===== src/rtl/pipeline_hazard_ctrl.sv =====
// Hazard and stall controller for the 5-stage pipeline: latch enables/flushes,
// PC control, load-use stall FSM, sticky halt and saturating perf counters.
module pipeline_hazard_ctrl #(
  parameter int REG_W    = 5,
  parameter int CNT_W    = 16,
  parameter int LU_STALL = 1,
  parameter int FWD_EN   = 1
) (
  input  logic             CLK,
  input  logic             RST,
  input  logic             ihit,
  input  logic             dhit,
  input  logic             dmem_req_EX_MEM,
  input  logic             dREN_ID_EX,
  input  logic [REG_W-1:0] Rs_IF_ID,
  input  logic [REG_W-1:0] Rt_IF_ID,
  input  logic             uses_rt_IF_ID,
  input  logic [REG_W-1:0] Rd_ID_EX,
  input  logic             wen_ID_EX,
  input  logic [REG_W-1:0] Rd_EX_MEM,
  input  logic             wen_EX_MEM,
  input  logic             br_taken_EX_MEM,
  input  logic             jump_EX_MEM,
  input  logic             jr_EX_MEM,
  input  logic             halt_MEM_WB,
  output logic             enable_IF_ID,
  output logic             enable_ID_EX,
  output logic             enable_EX_MEM,
  output logic             enable_MEM_WB,
  output logic             flush_IF_ID,
  output logic             flush_ID_EX,
  output logic             flush_EX_MEM,
  output logic             flush_MEM_WB,
  output logic             enable_pc,
  output logic [1:0]       pc_sel,
  output logic             halted,
  output logic [CNT_W-1:0] stall_cnt,
  output logic [CNT_W-1:0] flush_cnt
);

  localparam int LW = $clog2(LU_STALL + 1);

  typedef enum logic [1:0] {RUN, LU, HALT} state_t;

  state_t           state_q, state_d;
  logic [LW-1:0]    lu_q, lu_d;
  logic [CNT_W-1:0] scnt_q, fcnt_q;
  logic             stall_inc, flush_inc;
  logic             redirect, freeze, lu_det, raw;
  logic [1:0]       sel;

  function automatic logic dep(input logic [REG_W-1:0] rs,
                               input logic [REG_W-1:0] rt,
                               input logic             use_rt,
                               input logic [REG_W-1:0] r);
    return (r != '0) && ((rs == r) || (use_rt && (rt == r)));
  endfunction

  assign redirect = br_taken_EX_MEM | jump_EX_MEM | jr_EX_MEM;
  assign freeze   = dmem_req_EX_MEM & ~dhit;
  assign lu_det   = (state_q == RUN) & dREN_ID_EX &
                    dep(Rs_IF_ID, Rt_IF_ID, uses_rt_IF_ID, Rd_ID_EX);
  assign raw      = (FWD_EN == 0) &&
                    ((wen_ID_EX &&
                      dep(Rs_IF_ID, Rt_IF_ID, uses_rt_IF_ID, Rd_ID_EX)) ||
                     (wen_EX_MEM &&
                      dep(Rs_IF_ID, Rt_IF_ID, uses_rt_IF_ID, Rd_EX_MEM)));

  always_comb begin
    sel = 2'b00;
    if (jr_EX_MEM)            sel = 2'b11;
    else if (jump_EX_MEM)     sel = 2'b10;
    else if (br_taken_EX_MEM) sel = 2'b01;
  end

  always_comb begin
    enable_IF_ID  = 1'b0;
    enable_ID_EX  = 1'b0;
    enable_EX_MEM = 1'b0;
    enable_MEM_WB = 1'b0;
    flush_IF_ID   = 1'b0;
    flush_ID_EX   = 1'b0;
    flush_EX_MEM  = 1'b0;
    flush_MEM_WB  = 1'b0;
    enable_pc     = 1'b0;
    pc_sel        = 2'b00;
    halted        = 1'b0;
    state_d       = state_q;
    lu_d          = lu_q;
    stall_inc     = 1'b0;
    flush_inc     = 1'b0;
    if (RST) begin
      flush_IF_ID  = 1'b1;
      flush_ID_EX  = 1'b1;
      flush_EX_MEM = 1'b1;
      flush_MEM_WB = 1'b1;
    end else if (state_q == HALT) begin
      flush_IF_ID  = 1'b1;
      flush_ID_EX  = 1'b1;
      flush_EX_MEM = 1'b1;
      halted       = 1'b1;
    end else if (halt_MEM_WB) begin
      enable_MEM_WB = 1'b1;
      state_d       = HALT;
    end else if (freeze) begin
      stall_inc = 1'b1;
    end else if (redirect) begin
      enable_IF_ID  = 1'b1;
      enable_ID_EX  = 1'b1;
      enable_EX_MEM = 1'b1;
      enable_MEM_WB = 1'b1;
      flush_IF_ID   = 1'b1;
      flush_ID_EX   = 1'b1;
      flush_EX_MEM  = 1'b1;
      enable_pc     = 1'b1;
      pc_sel        = sel;
      state_d       = RUN;
      lu_d          = '0;
      flush_inc     = 1'b1;
    end else if ((state_q == LU) || lu_det || raw) begin
      // bubble into ID/EX while IF/ID and PC hold the dependent instruction
      enable_ID_EX  = 1'b1;
      enable_EX_MEM = 1'b1;
      enable_MEM_WB = 1'b1;
      flush_ID_EX   = 1'b1;
      stall_inc     = 1'b1;
      if (state_q == LU) begin
        lu_d = (lu_q > LW'(1)) ? lu_q - LW'(1) : '0;
        if (lu_q <= LW'(1)) state_d = RUN;
      end else if (lu_det && (LU_STALL > 1)) begin
        state_d = LU;
        lu_d    = LW'(LU_STALL - 1);
      end
    end else if (!ihit) begin
      enable_IF_ID  = 1'b1;
      enable_ID_EX  = 1'b1;
      enable_EX_MEM = 1'b1;
      enable_MEM_WB = 1'b1;
      flush_IF_ID   = 1'b1;
      stall_inc     = 1'b1;
    end else begin
      enable_IF_ID  = 1'b1;
      enable_ID_EX  = 1'b1;
      enable_EX_MEM = 1'b1;
      enable_MEM_WB = 1'b1;
      enable_pc     = 1'b1;
    end
  end

  always_ff @(posedge CLK or posedge RST) begin
    if (RST) begin
      state_q <= RUN;
      lu_q    <= '0;
      scnt_q  <= '0;
      fcnt_q  <= '0;
    end else begin
      state_q <= state_d;
      lu_q    <= lu_d;
      if (stall_inc && (scnt_q != '1)) scnt_q <= scnt_q + CNT_W'(1);
      if (flush_inc && (fcnt_q != '1)) fcnt_q <= fcnt_q + CNT_W'(1);
    end
  end

  assign stall_cnt = scnt_q;
  assign flush_cnt = fcnt_q;

endmodule


===== config.mk =====
export PLATFORM = asap7
export DESIGN_NAME = pipeline_hazard_ctrl
export DESIGN_NICKNAME = d
export VERILOG_FILES = /design/src/rtl/pipeline_hazard_ctrl.sv
export SDC_FILE = /design/constraint.sdc
export NUM_CORES = 1
export LEC_CHECK = 0
export BUFFER_PORTS_ARGS = -buffer_cell BUFx2_ASAP7_75t_R
export CAP_MARGIN = 20
export CORE_AREA = 2 2 10 10.2
export CORNER = BC
export CTS_CLUSTER_SIZE = 12
export DETAILED_ROUTE_END_ITERATION = 8
export DIE_AREA = 0 0 12 12.2
export PLACE_DENSITY = 0.77
export SETUP_SLACK_MARGIN = 15.0
export SYNTH_ARGS = -nofsm -noshare
export SYNTH_HDL_FRONTEND = slang
export SYNTH_SLANG_ARGS = --single-unit

===== constraint.sdc =====
# times in ps, capacitances in fF
create_clock -name CLK -period 234 [get_ports CLK]
set_clock_uncertainty 20 [all_clocks]
set_input_delay 23.4 -clock CLK [delete_from_list [all_inputs] [get_ports CLK]]
set_output_delay 23.4 -clock CLK [all_outputs]
set_load 2 [all_outputs]

==> metrics, run 1 <==
per-cell routed wire length=1.61 µm; crit path capture type=register; Clk Latency, worst-skew pair=38 ps; Gate power share=14.4%; number of distinct standard cells referenced by the synthesized netlist=26; utilization after layout=66.5%; sequential fraction of the synthesis area=43.2%; Antenna Nets Post-Route=0; detailed router's first-iteration violation count=44; Clock transition at path regs=23 ps; hold slack=5.35 ps; flip-flop and latch count after synthesis=33; required time of the worst setup path=238 ps; Clock Power Share=41.8%; mean area per synthesized cell=0.143 µm²; routed length on M4=93 µm; Warnings, synthesis=1; result of the run=finished with violations; via count of the first global-routing pass=2153; LEAKAGE=26.8 nW; overflow left after global routing=0; Antenna diodes=0; Std-Cell Core Area=62.2 µm²; Die Span X=12 µm; library cell with the highest instance count after synthesis=INVx1; type of the tightest min-delay check=input port to register; overall track demand over capacity in global routing=5.40%; internal cell power=0.213 mW; switch share=31.2%; height of the die=12.2 µm; highest attainable clock frequency=4220 MHz; maximum resistive drop on vdd=2.17 mV; count of input and output buffers=69; Total Nets Final=377; H-tree Lvls=2; power consumption=0.310 mW; largest buffer count on any clock path=2; Area growth, synth to finish=42.8%; number of max-cap violations=0; total vias in the final route=2286; power share of the sequential group=43.7%; Hold Violations, Final=0; minimum clock period after layout=237 ps; cells taking the most area after synthesis=DFFASRHQNx1, XNOR2x2, INVx1; standard-cell row count=29; M2 routed wirelength after detailed routing=221 µm; post-synth top area share=43.2%; final worst-path cycle share=101%; Least-Margin Pin Slew=80.0 ps; final worst-path setup slack=-2.79 ps; largest net degree at the start of global routing=34; unrepaired setup endpoints after global routing=true; max-slew violation total from the final report=0; type of origin of the critical path=register; area taken by flip-flops and latches=12.5 µm²; first-pass GRT wire length=1.05 mm; Total Die Area=146 µm²; kind of critical path=register to register; area leader, netlist=DFFASRHQNx1; # IOs=77; share of final-layout standard cells stronger than drive strength 1=50.4%; TritonCTS clock tree=built; remaining max-slew budget at the tightest pin=75.0%; Cell Pwr Density=7490 nW/µm²; failing checks=setup timing; Routed Wire Length=647 µm; Sw Pwr=0.0967 mW; data arrival time at the worst-slack endpoint=241 ps; starting utilization of the core area=46.6%; Setup-failing EPs final=1; Synth top cells by count=INVx1, DFFASRHQNx1, XNOR2x2; synthesized cell area=29.0 µm²; global placement routability congestion=0.569; Post-Syn Instances=202; Remaining DRCs=0; via density per instance=5.67; worst-path fanout max=3; area occupied by multi-input gates=14.7 µm²; HPWL reported at the end of detailed placement=522 µm; predominant post-synthesis flop cell=DFFASRHQNx1; clock buffers created by TritonCTS=5; count of filler cells inserted in the layout=332; Setup TNS Final=-2.79 ps; detailed-routed wire length on M3=295 µm; root buf cell=BUFx2; fraction of registers with async set or reset after synthesis=100%; TritonRoute pass-1 iters=3; total clock sinks=33
-- cells in the final DEF, fill, tap and decap left out, types with 7 or more instances in the layout --
cell / instances
AND2x2: 9
AO21x1: 8
BUFx2: 78
BUFx3: 31
DFFASRHQNx1: 33
INVx1: 40
NOR2x1: 7
OR3x1: 15
OR4x1: 9
TIEHIx1: 33
XNOR2x2: 31
-- cell families after synthesis --
kind of cell / synth area share [%]
AOI/OAI and AO/OA: 7.20
xor gates and xnor gates: 18.4
buffers and inverters: 7.25
DFF: 43.2
other: 0.151
and+or+nand+nor: 23.8
-- per-stage QoR --
stage	instance area [µm²]	setup slack (ps)	cells
after floorplan	30.5	-11.2	234
after global placement	38.5	-2.71	376
after detailed placement	38.5	-3.49	376
after CTS	40.2	-5.01	394
after global routing	41.4	-8.00	403
final	41.4	-2.79	403
-- power by group through the flow --
stage / logic, mW / clock network [mW] / registers (mW)
finish: 0.0447 / 0.129 / 0.135
global route: 0.0472 / 0.138 / 0.135
CTS: 0.0445 / 0.131 / 0.135
detailed placement: 0.0434 / 0 / 0.140
global placement: 0.0429 / 0 / 0.140
floorplan: 0.0265 / 0 / 0.140
-- path summary, 6_finish.rpt --
| kind | start | endpoint | slack (ps) | cells after the start |
|---|---|---|---|---|
| worst max-delay path | flush_cnt[3]$_DFFE_PP0P_ | flush_cnt[13]$_DFFE_PP0P_ | -3 | 6 |
| worst min-delay path | halt_MEM_WB | state_q[1]$_DFFE_PP0P_ | 5 | 5 |
| worst max register to register | flush_cnt[3]$_DFFE_PP0P_ | flush_cnt[13]$_DFFE_PP0P_ | -3 | 6 |
| worst min register to register | stall_cnt[15]$_DFFE_PP0P_ | stall_cnt[15]$_DFFE_PP0P_ | 22 | 1 |
| max in group asynchronous | RST | flush_cnt[11]$_DFFE_PP0P_ | 160 | 4 |
| min in group asynchronous | RST | flush_cnt[0]$_DFFE_PP0P_ | 7 | 4 |
-- worst max-delay path, stage by stage, from the launching register on --
cell	delay (ps)
DFFASRHQNx1	46
OR3x1	27
OR5x1	36
OR5x2	38
OR3x2	28
OR2x2	19
XNOR2x1	8
-- sequential cells by signal, summed over array words and instances, names as in the netlist --
name / flops
state_q: 1
stall_cnt: 16
flush_cnt: 16
-- routing by layer --
layer | vias up | GRT usage (%) | share of wire, %
M7 | - | 0 | 0
M4 | 35 | 3.66 | 14
M6 | 0 | 0 | 0
M2 | 1198 | 10.3 | 34
M5 | 0 | 2.27 | 5.7
M1 | 902 | - | -
M3 | 151 | 10.3 | 46
-- final cells by class --
cell class | instances | area share, %
timing repair buffer | 107 | 20.7
inverter | 41 | 4.41
clock buffer | 7 | 1.48
sequential | 33 | 30.2
clock inverter | 1 | 0.176
tap | 58 | 4.09
multi-input combinational | 123 | 35.5
tie | 33 | 3.49
-- repair_timing --
action / CTS / global route
pin swaps: 16 / 17
setup endpoints to repair: 24 / 28
hold endpoints to repair: 34 / 0
gates resized for setup: 4 / 6
hold buffers: 4 / 0
cloned: 1 / 0
setup buffers: 5 / 9
No activity file was read; power rests on OpenSTA's default activity.
==> run 2, diff against run 1 <==
--- a/config.mk
+++ b/config.mk
@@ -13,6 +13,7 @@
 export DETAILED_ROUTE_END_ITERATION = 8
 export DIE_AREA = 0 0 12 12.2
 export PLACE_DENSITY = 0.77
+export REMOVE_ABC_BUFFERS = 1
 export SETUP_SLACK_MARGIN = 15.0
 export SYNTH_ARGS = -nofsm -noshare
 export SYNTH_HDL_FRONTEND = slang
==> run 2 against run 1 <==
Effect of this change: global-route usage is 0.11 points lower; non-clock buffer count stayed put; critical endpoint is now stall_cnt[14]$_DFFE_PP0P_; design area is 0.18% higher; the flow now finishes without violations; via count is 1.7% lower; flip-flop and latch count stayed put; largest power group is now the clock network; clock power is 28% higher; final cell count stayed put; sequential power hardly changed.
==> metrics, run 2 (synthesis gave the netlist of run 1 again) <==
power consumption=0.346 mW (+12%); Cells on Worst Hold Path=5 (unchanged); worst-path fanout max=3 (unchanged); commonest non-fill, non-tap cell in the layout=BUFx2; Total Nets Final=377 (unchanged); height of the die=12.2 µm (unchanged); required time of the worst setup path=239 ps (about the same); Cell Pwr Density=8350 nW/µm² (+12%); maximum resistive drop on vdd=2.48 mV (+14%); H-tree Lvls=2 (unchanged); largest buffer count on any clock path=2 (unchanged); post-route non-filler standard cell count=403 (unchanged); detailed router's first-iteration violation count=50 (+14%); root buf cell=BUFx2; dominant delay contributor by cell family on the critical path=simple AND/OR/NAND/NOR gates; TritonRoute pass-1 iters=4 (+1); standard-cell row count=29 (unchanged); final worst-path cycle share=97.5% (-3.7 points); M2 routed wirelength after detailed routing=212 µm (-4.1%); HPWL reported at the end of detailed placement=528 µm (+1.1%); Antenna diodes=0 (unchanged); Remaining DRCs=0 (unchanged); commonest cells after routing, fill and taps aside=BUFx2, INVx1, DFFASRHQNx1, TIEHIx1, BUFx3; type of origin of the critical path=register; post-route standard cell area excluding fillers=41.4 µm² (+0.18%); remaining max-slew budget at the tightest pin=85.0% (+10 points); number of max-cap violations=0 (unchanged); depth of the most critical reg-to-reg path=6 (unchanged); total vias in the final route=2246 (-1.7%); hold slack=7.00 ps (+1.65 ps); area taken by flip-flops and latches=12.5 µm² (unchanged); Clock Power Share=47.8% (+6.0 points); power share of the sequential group=39.1% (-4.6 points); unrepaired setup endpoints after global routing=true; Setup-failing EPs final=0 (-1); via density per instance=5.57 (-1.7%); Least-Margin Pin Slew=47.9 ps (-32.0 ps); area of placed instances=38.8 µm² (+0.76%); end of the worst hold path=state_q[1]$_DFFE_PP0P_; total clock sinks=33 (unchanged); highest attainable clock frequency=4380 MHz (+3.8%); area occupied by multi-input gates=14.5 µm² (-1.2%); crit path capture type=register; detailed-routed wire length on M3=320 µm (+8.5%); TritonCTS clock tree=built; buffer and inverter count on the worst path=1 (+1); data arrival time at the worst-slack endpoint=233 ps (-7 ps); count of input and output buffers=69 (unchanged); Routed Wire Length=644 µm (-0.46%); switch share=28.7% (-2.5 points); first-pass GRT wire length=1.03 mm (-1.7%); delay of the slowest critical-path stage=47 ps (+2 ps); worst r2r dst=stall_cnt[14]$_DFFE_PP0P_; FF-to-FF setup slack=6 ps (+9 ps); Hold Violations, Final=0 (unchanged); LEAKAGE=26.9 nW (+0.55%); Antenna Nets Post-Route=0 (unchanged); Total Die Area=146 µm² (unchanged); result of the run=complete, no violations; clock buffers created by TritonCTS=5 (unchanged); Gate power share=13.1% (-1.3 points); overall track demand over capacity in global routing=5.29% (-0.11 points); Area growth, synth to finish=43.1%; Reg2Reg Launch Point=stall_cnt[3]$_DFFE_PP0P_; count of filler cells inserted in the layout=317 (-4.5%); max-slew violation total from the final report=0 (unchanged); starting utilization of the core area=46.6% (unchanged); overflow left after global routing=0 (unchanged); type of the tightest min-delay check=input port to register; Sw Pwr=0.0992 mW (+2.6%); beginning of the worst hold path=halt_MEM_WB; Std-Cell Core Area=62.2 µm² (unchanged); share of final-layout standard cells stronger than drive strength 1=49.9% (-0.58 points); Placed Cells=379 (+0.80%); per-cell routed wire length=1.60 µm (-0.46%); largest net degree at the start of global routing=21 (-38%); global placement routability congestion=0.548 (-3.7%); via count of the first global-routing pass=2195 (+2.0%); Clock transition at path regs=25 ps (+2 ps); Clk Latency, worst-skew pair=38 ps (about the same); kind of critical path=register to register; minimum clock period after layout=228 ps (-8.67 ps); # IOs=77 (unchanged); internal cell power=0.247 mW (+16%); Post-Place Setup Slack=-7.04 ps (-3.55 ps); routed length on M4=78 µm (-16%); worst-path cell chain=OR4x1 > OR3x1 > BUFx6f > OR3x1 > OR4x1 > XNOR2x2; Die Span X=12 µm (unchanged); master of the slowest instance on the critical path=DFFASRHQNx1; final worst-path setup slack=5.88 ps (+8.67 ps)
[run 2: cell types whose count changed in the layout (fill, tap and decap cells not counted)]
cell and change:
AND3x2 +1, AND3x4 -1, BUFx12 +2, BUFx2 -3, BUFx3 +2, BUFx8 -1
INVx2 +1, INVx3 -2, INVx4 +1, NOR2x1 +1, NOR2x2 -1, OR4x1 +1
OR4x2 -1
[run 2: stage by stage]
step | setup TNS, ps | util (%)
floorplan | -160 | -
global placement | -13.5 | 62.5
detailed placement | -14.5 | 62.5
CTS | 0 | 65.8
global route | 0 | 66.7
finish | 0 | 66.7
[run 2: area by class of cell]
| class | instances | area share (%) |
|---|---|---|
| inverters | 41 | 4.36 |
| well taps | 58 | 4.08 |
| clock inverters | 1 | 0.211 |
| tie cells | 33 | 3.48 |
| multi-input cells | 123 | 35.0 |
| repair buffers | 107 | 20.7 |
| clock buffers | 7 | 2.01 |
| flip-flops and latches | 33 | 30.2 |
[run 2: worst max-delay path by stage]
stage | from | endpoint | cells past startpoint
final | stall_cnt[3]$_DFFE_PP0P_ | stall_cnt[14]$_DFFE_PP0P_ | 6
after global routing | stall_cnt[3]$_DFFE_PP0P_ | stall_cnt[14]$_DFFE_PP0P_ | 6
after CTS | stall_cnt[2]$_DFFE_PP0P_ | stall_cnt[14]$_DFFE_PP0P_ | 6
after detailed placement | flush_cnt[2]$_DFFE_PP0P_ | flush_cnt[13]$_DFFE_PP0P_ | 6
after global placement | flush_cnt[4]$_DFFE_PP0P_ | flush_cnt[13]$_DFFE_PP0P_ | 6
after floorplan | flush_cnt[3]$_DFFE_PP0P_ | flush_cnt[13]$_DFFE_PP0P_ | 6
[run 2: metal layers]
metal / GRT usage, % / vias up / share of wire, %
M1: - / 901 / -
M2: 9.93 / 1166 / 33
M3: 10.8 / 140 / 50
M4: 3.27 / 39 / 12
M5: 1.80 / 0 / 5.0
M6: 0 / 0 / 0
M7: 0 / - / 0
[run 2: worst reg2reg max path: stages, from the launching register on]
cell and delay [ps]:
DFFASRHQNx1 47, OR4x1 33, OR3x1 27, BUFx6f 15, OR3x1 25, OR4x1 27
XNOR2x2 21
[run 2: repair_timing]
item                       in CTS  in global routing
pin swaps                      17                  9
setup buffers                   6                  6
setup endpoints to repair      30                 28
hold endpoints to repair       34                  0
gates resized for setup         8                  1
hold buffers                    4                  0
[run 2: power by group through the flow]
stage / clock [mW] / combinational (mW) / sequential, mW
after global placement: 0 / 0.0431 / 0.140
after global routing: 0.175 / 0.0475 / 0.135
after detailed placement: 0 / 0.0436 / 0.140
after CTS: 0.167 / 0.0450 / 0.135
after floorplan: 0 / 0.0258 / 0.140
final: 0.165 / 0.0451 / 0.135
==> run 3, diff against run 2 <==
--- a/config.mk
+++ b/config.mk
@@ -5,7 +5,7 @@
 export SDC_FILE = /design/constraint.sdc
 export NUM_CORES = 1
 export LEC_CHECK = 0
-export BUFFER_PORTS_ARGS = -buffer_cell BUFx2_ASAP7_75t_R
+export BUFFER_PORTS_ARGS = -buffer_cell BUFx4_ASAP7_75t_R
 export CAP_MARGIN = 20
 export CORE_AREA = 2 2 10 10.2
 export CORNER = BC
==> run 3 against run 2 <==
Effect of this change: count of clock-buffer cells in the layout stayed put; sequential power hardly changed; design area is 5.9% higher; maximum frequency is 2.3% lower; sequential share of layout area is 1.7 points lower; combinational power is 13% higher; register-to-register slack worse by 5 ps; via count is 3.0% higher; first-iteration DRC count is 12% lower; global-route usage is 0.26 points higher; critical path type unchanged; largest cell class unchanged.
==> metrics, run 3 (synthesis gave the netlist of run 1 again) <==
result of the run=complete, no violations; Antenna Nets Post-Route=0 (unchanged); max-slew violation total from the final report=0 (unchanged); height of the die=12.2 µm (unchanged); commonest cells after routing, fill and taps aside=BUFx4, INVx1, DFFASRHQNx1, TIEHIx1; type of origin of the critical path=register; required time of the worst setup path=239 ps (about the same); post-route non-filler standard cell count=404 (+0.25%); Clock transition at path regs=25 ps (about the same); remaining max-slew budget at the tightest pin=74.9% (-10 points); crit path capture type=register; TritonCTS clock tree=built; utilization after layout=70.6% (+3.9 points); Setup-failing EPs final=0 (unchanged); # IOs=77 (unchanged); clock buffers created by TritonCTS=5 (unchanged); FF-to-FF setup slack=0.4 ps (-5 ps); total clock sinks=33 (unchanged); unrepaired setup endpoints after global routing=true; master of the slowest instance on the critical path=DFFASRHQNx1; Post-Place Setup Slack=-7.25 ps (-0.210 ps); power consumption=0.354 mW (+2.3%); detailed-routed wire length on M3=350 µm (+9.4%); per-cell routed wire length=1.70 µm (+6.1%); Routed Wire Length=685 µm (+6.4%); routed length on M4=83 µm (+6.4%); kind of critical path=register to register; TritonRoute pass-1 iters=4 (unchanged); via density per instance=5.73 (+2.8%); Antenna diodes=0 (unchanged); Clk Latency, worst-skew pair=39 ps (about the same); Area growth, synth to finish=51.6%; area occupied by multi-input gates=14.8 µm² (+2.2%); count of filler cells inserted in the layout=343 (+8.2%); post-route standard cell area excluding fillers=43.9 µm² (+5.9%); Total Die Area=146 µm² (unchanged); Placed Cells=379 (unchanged); HPWL reported at the end of detailed placement=537 µm (+1.7%); type of the tightest min-delay check=input port to asynchronous set/reset pin; final worst-path cycle share=99.8% (+2.3 points); Cell Pwr Density=8060 nW/µm² (-3.4%); largest net degree at the start of global routing=34 (+62%); overall track demand over capacity in global routing=5.55% (+0.26 points); M2 routed wirelength after detailed routing=220 µm (+3.8%); worst-path fanout max=3 (unchanged); number of max-cap violations=0 (unchanged); maximum resistive drop on vdd=3.05 mV (+23%); Remaining DRCs=0 (unchanged); data arrival time at the worst-slack endpoint=239 ps (+5 ps); standard-cell row count=29 (unchanged); Total Nets Final=378 (+0.27%); detailed router's first-iteration violation count=44 (-12%); Die Span X=12 µm (unchanged); count of input and output buffers=69 (unchanged); global placement routability congestion=0.538 (-1.7%); area of placed instances=40.8 µm² (+5.0%); LEAKAGE=30.5 nW (+13%); Setup TNS Final=0 ps (unchanged); hold slack=7.71 ps (+0.715 ps); largest buffer count on any clock path=2 (unchanged); overflow left after global routing=0 (unchanged); delay of the slowest critical-path stage=46 ps (about the same); final worst-path setup slack=0.394 ps (-5.48 ps); via count of the first global-routing pass=2279 (+3.8%); H-tree Lvls=2 (unchanged); total vias in the final route=2314 (+3.0%); worst-path cell chain=OR3x1 > OR5x1 > OR5x2 > OR3x2 > OR2x2 > XNOR2x1; Least-Margin Pin Slew=80.2 ps (+32.2 ps); root buf cell=BUFx2; highest attainable clock frequency=4280 MHz (-2.3%); starting utilization of the core area=46.6% (unchanged); area taken by flip-flops and latches=12.5 µm² (unchanged); Std-Cell Core Area=62.2 µm² (unchanged); Hold Violations, Final=0 (unchanged); commonest non-fill, non-tap cell in the layout=BUFx4; minimum clock period after layout=234 ps (+5.48 ps); first-pass GRT wire length=1.07 mm (+3.7%); share of final-layout standard cells stronger than drive strength 1=50.0% (+0.14 points)
## run 3: changes by cell type in the layout (fill, tap and decap cells not counted), moves of 3 or more
cell / before / now
BUFx2: 75 / 9
BUFx4: 0 / 62
BUFx4f: 0 / 3
BUFx6f: 4 / 7
## run 3: worst paths after layout
path                                                start                   endpoint  depth (start not counted)
worst max-delay path             flush_cnt[2]$_DFFE_PP0P_  flush_cnt[13]$_DFFE_PP0P_                          6
worst min-delay path                                  RST  flush_cnt[14]$_DFFE_PP0P_                          4
worst max register to register   flush_cnt[2]$_DFFE_PP0P_  flush_cnt[13]$_DFFE_PP0P_                          6
worst min register to register  stall_cnt[15]$_DFFE_PP0P_  stall_cnt[15]$_DFFE_PP0P_                          1
max in group asynchronous                             RST   flush_cnt[9]$_DFFE_PP0P_                          4
min in group CLK                              halt_MEM_WB     state_q[1]$_DFFE_PP0P_                          5
## run 3: layout make-up
cell class | instances | area share [%]
multi-input combinational | 124 | 33.8
sequential | 33 | 28.5
timing repair buffer | 107 | 24.4
inverter | 41 | 4.12
tap | 58 | 3.85
tie | 33 | 3.29
clock buffer | 7 | 1.89
clock inverter | 1 | 0.199
## run 3: worst max-delay path, delay by kind of cell (launching register included)
kind,cells,cell delay [ps]
xor+xnor,1,8
flops,1,46
simple gates,5,145
## run 3: routing by layer
metal / part of all wire [%] / GRT usage, % / up-vias
M1: - / - / 906
M5: 4.7 / 2.05 / 0
M4: 12 / 3.80 / 45
M6: 0 / 0 / 0
M2: 32 / 9.72 / 1230
M7: 0 / 0 / -
M3: 51 / 11.6 / 133
## run 3: timing repair
action | CTS | global route
gates resized for setup | 10 | 13
cloned | 1 | 1
endpoints found under the hold margin | 1 | 0
pin swaps | 18 | 15
hold buffers | 4 | 0
setup buffers | 6 | 5
setup endpoints to repair | 31 | 29
## run 3: power breakdown
part / leakage (nW) / switching [mW] / internal [mW]
registers: 3.62 / 0 / 0.135
logic: 26.2 / 0.0232 / 0.0278
clock network: 0.739 / 0.0783 / 0.0891
total: 30.5 / 0.101 / 0.252
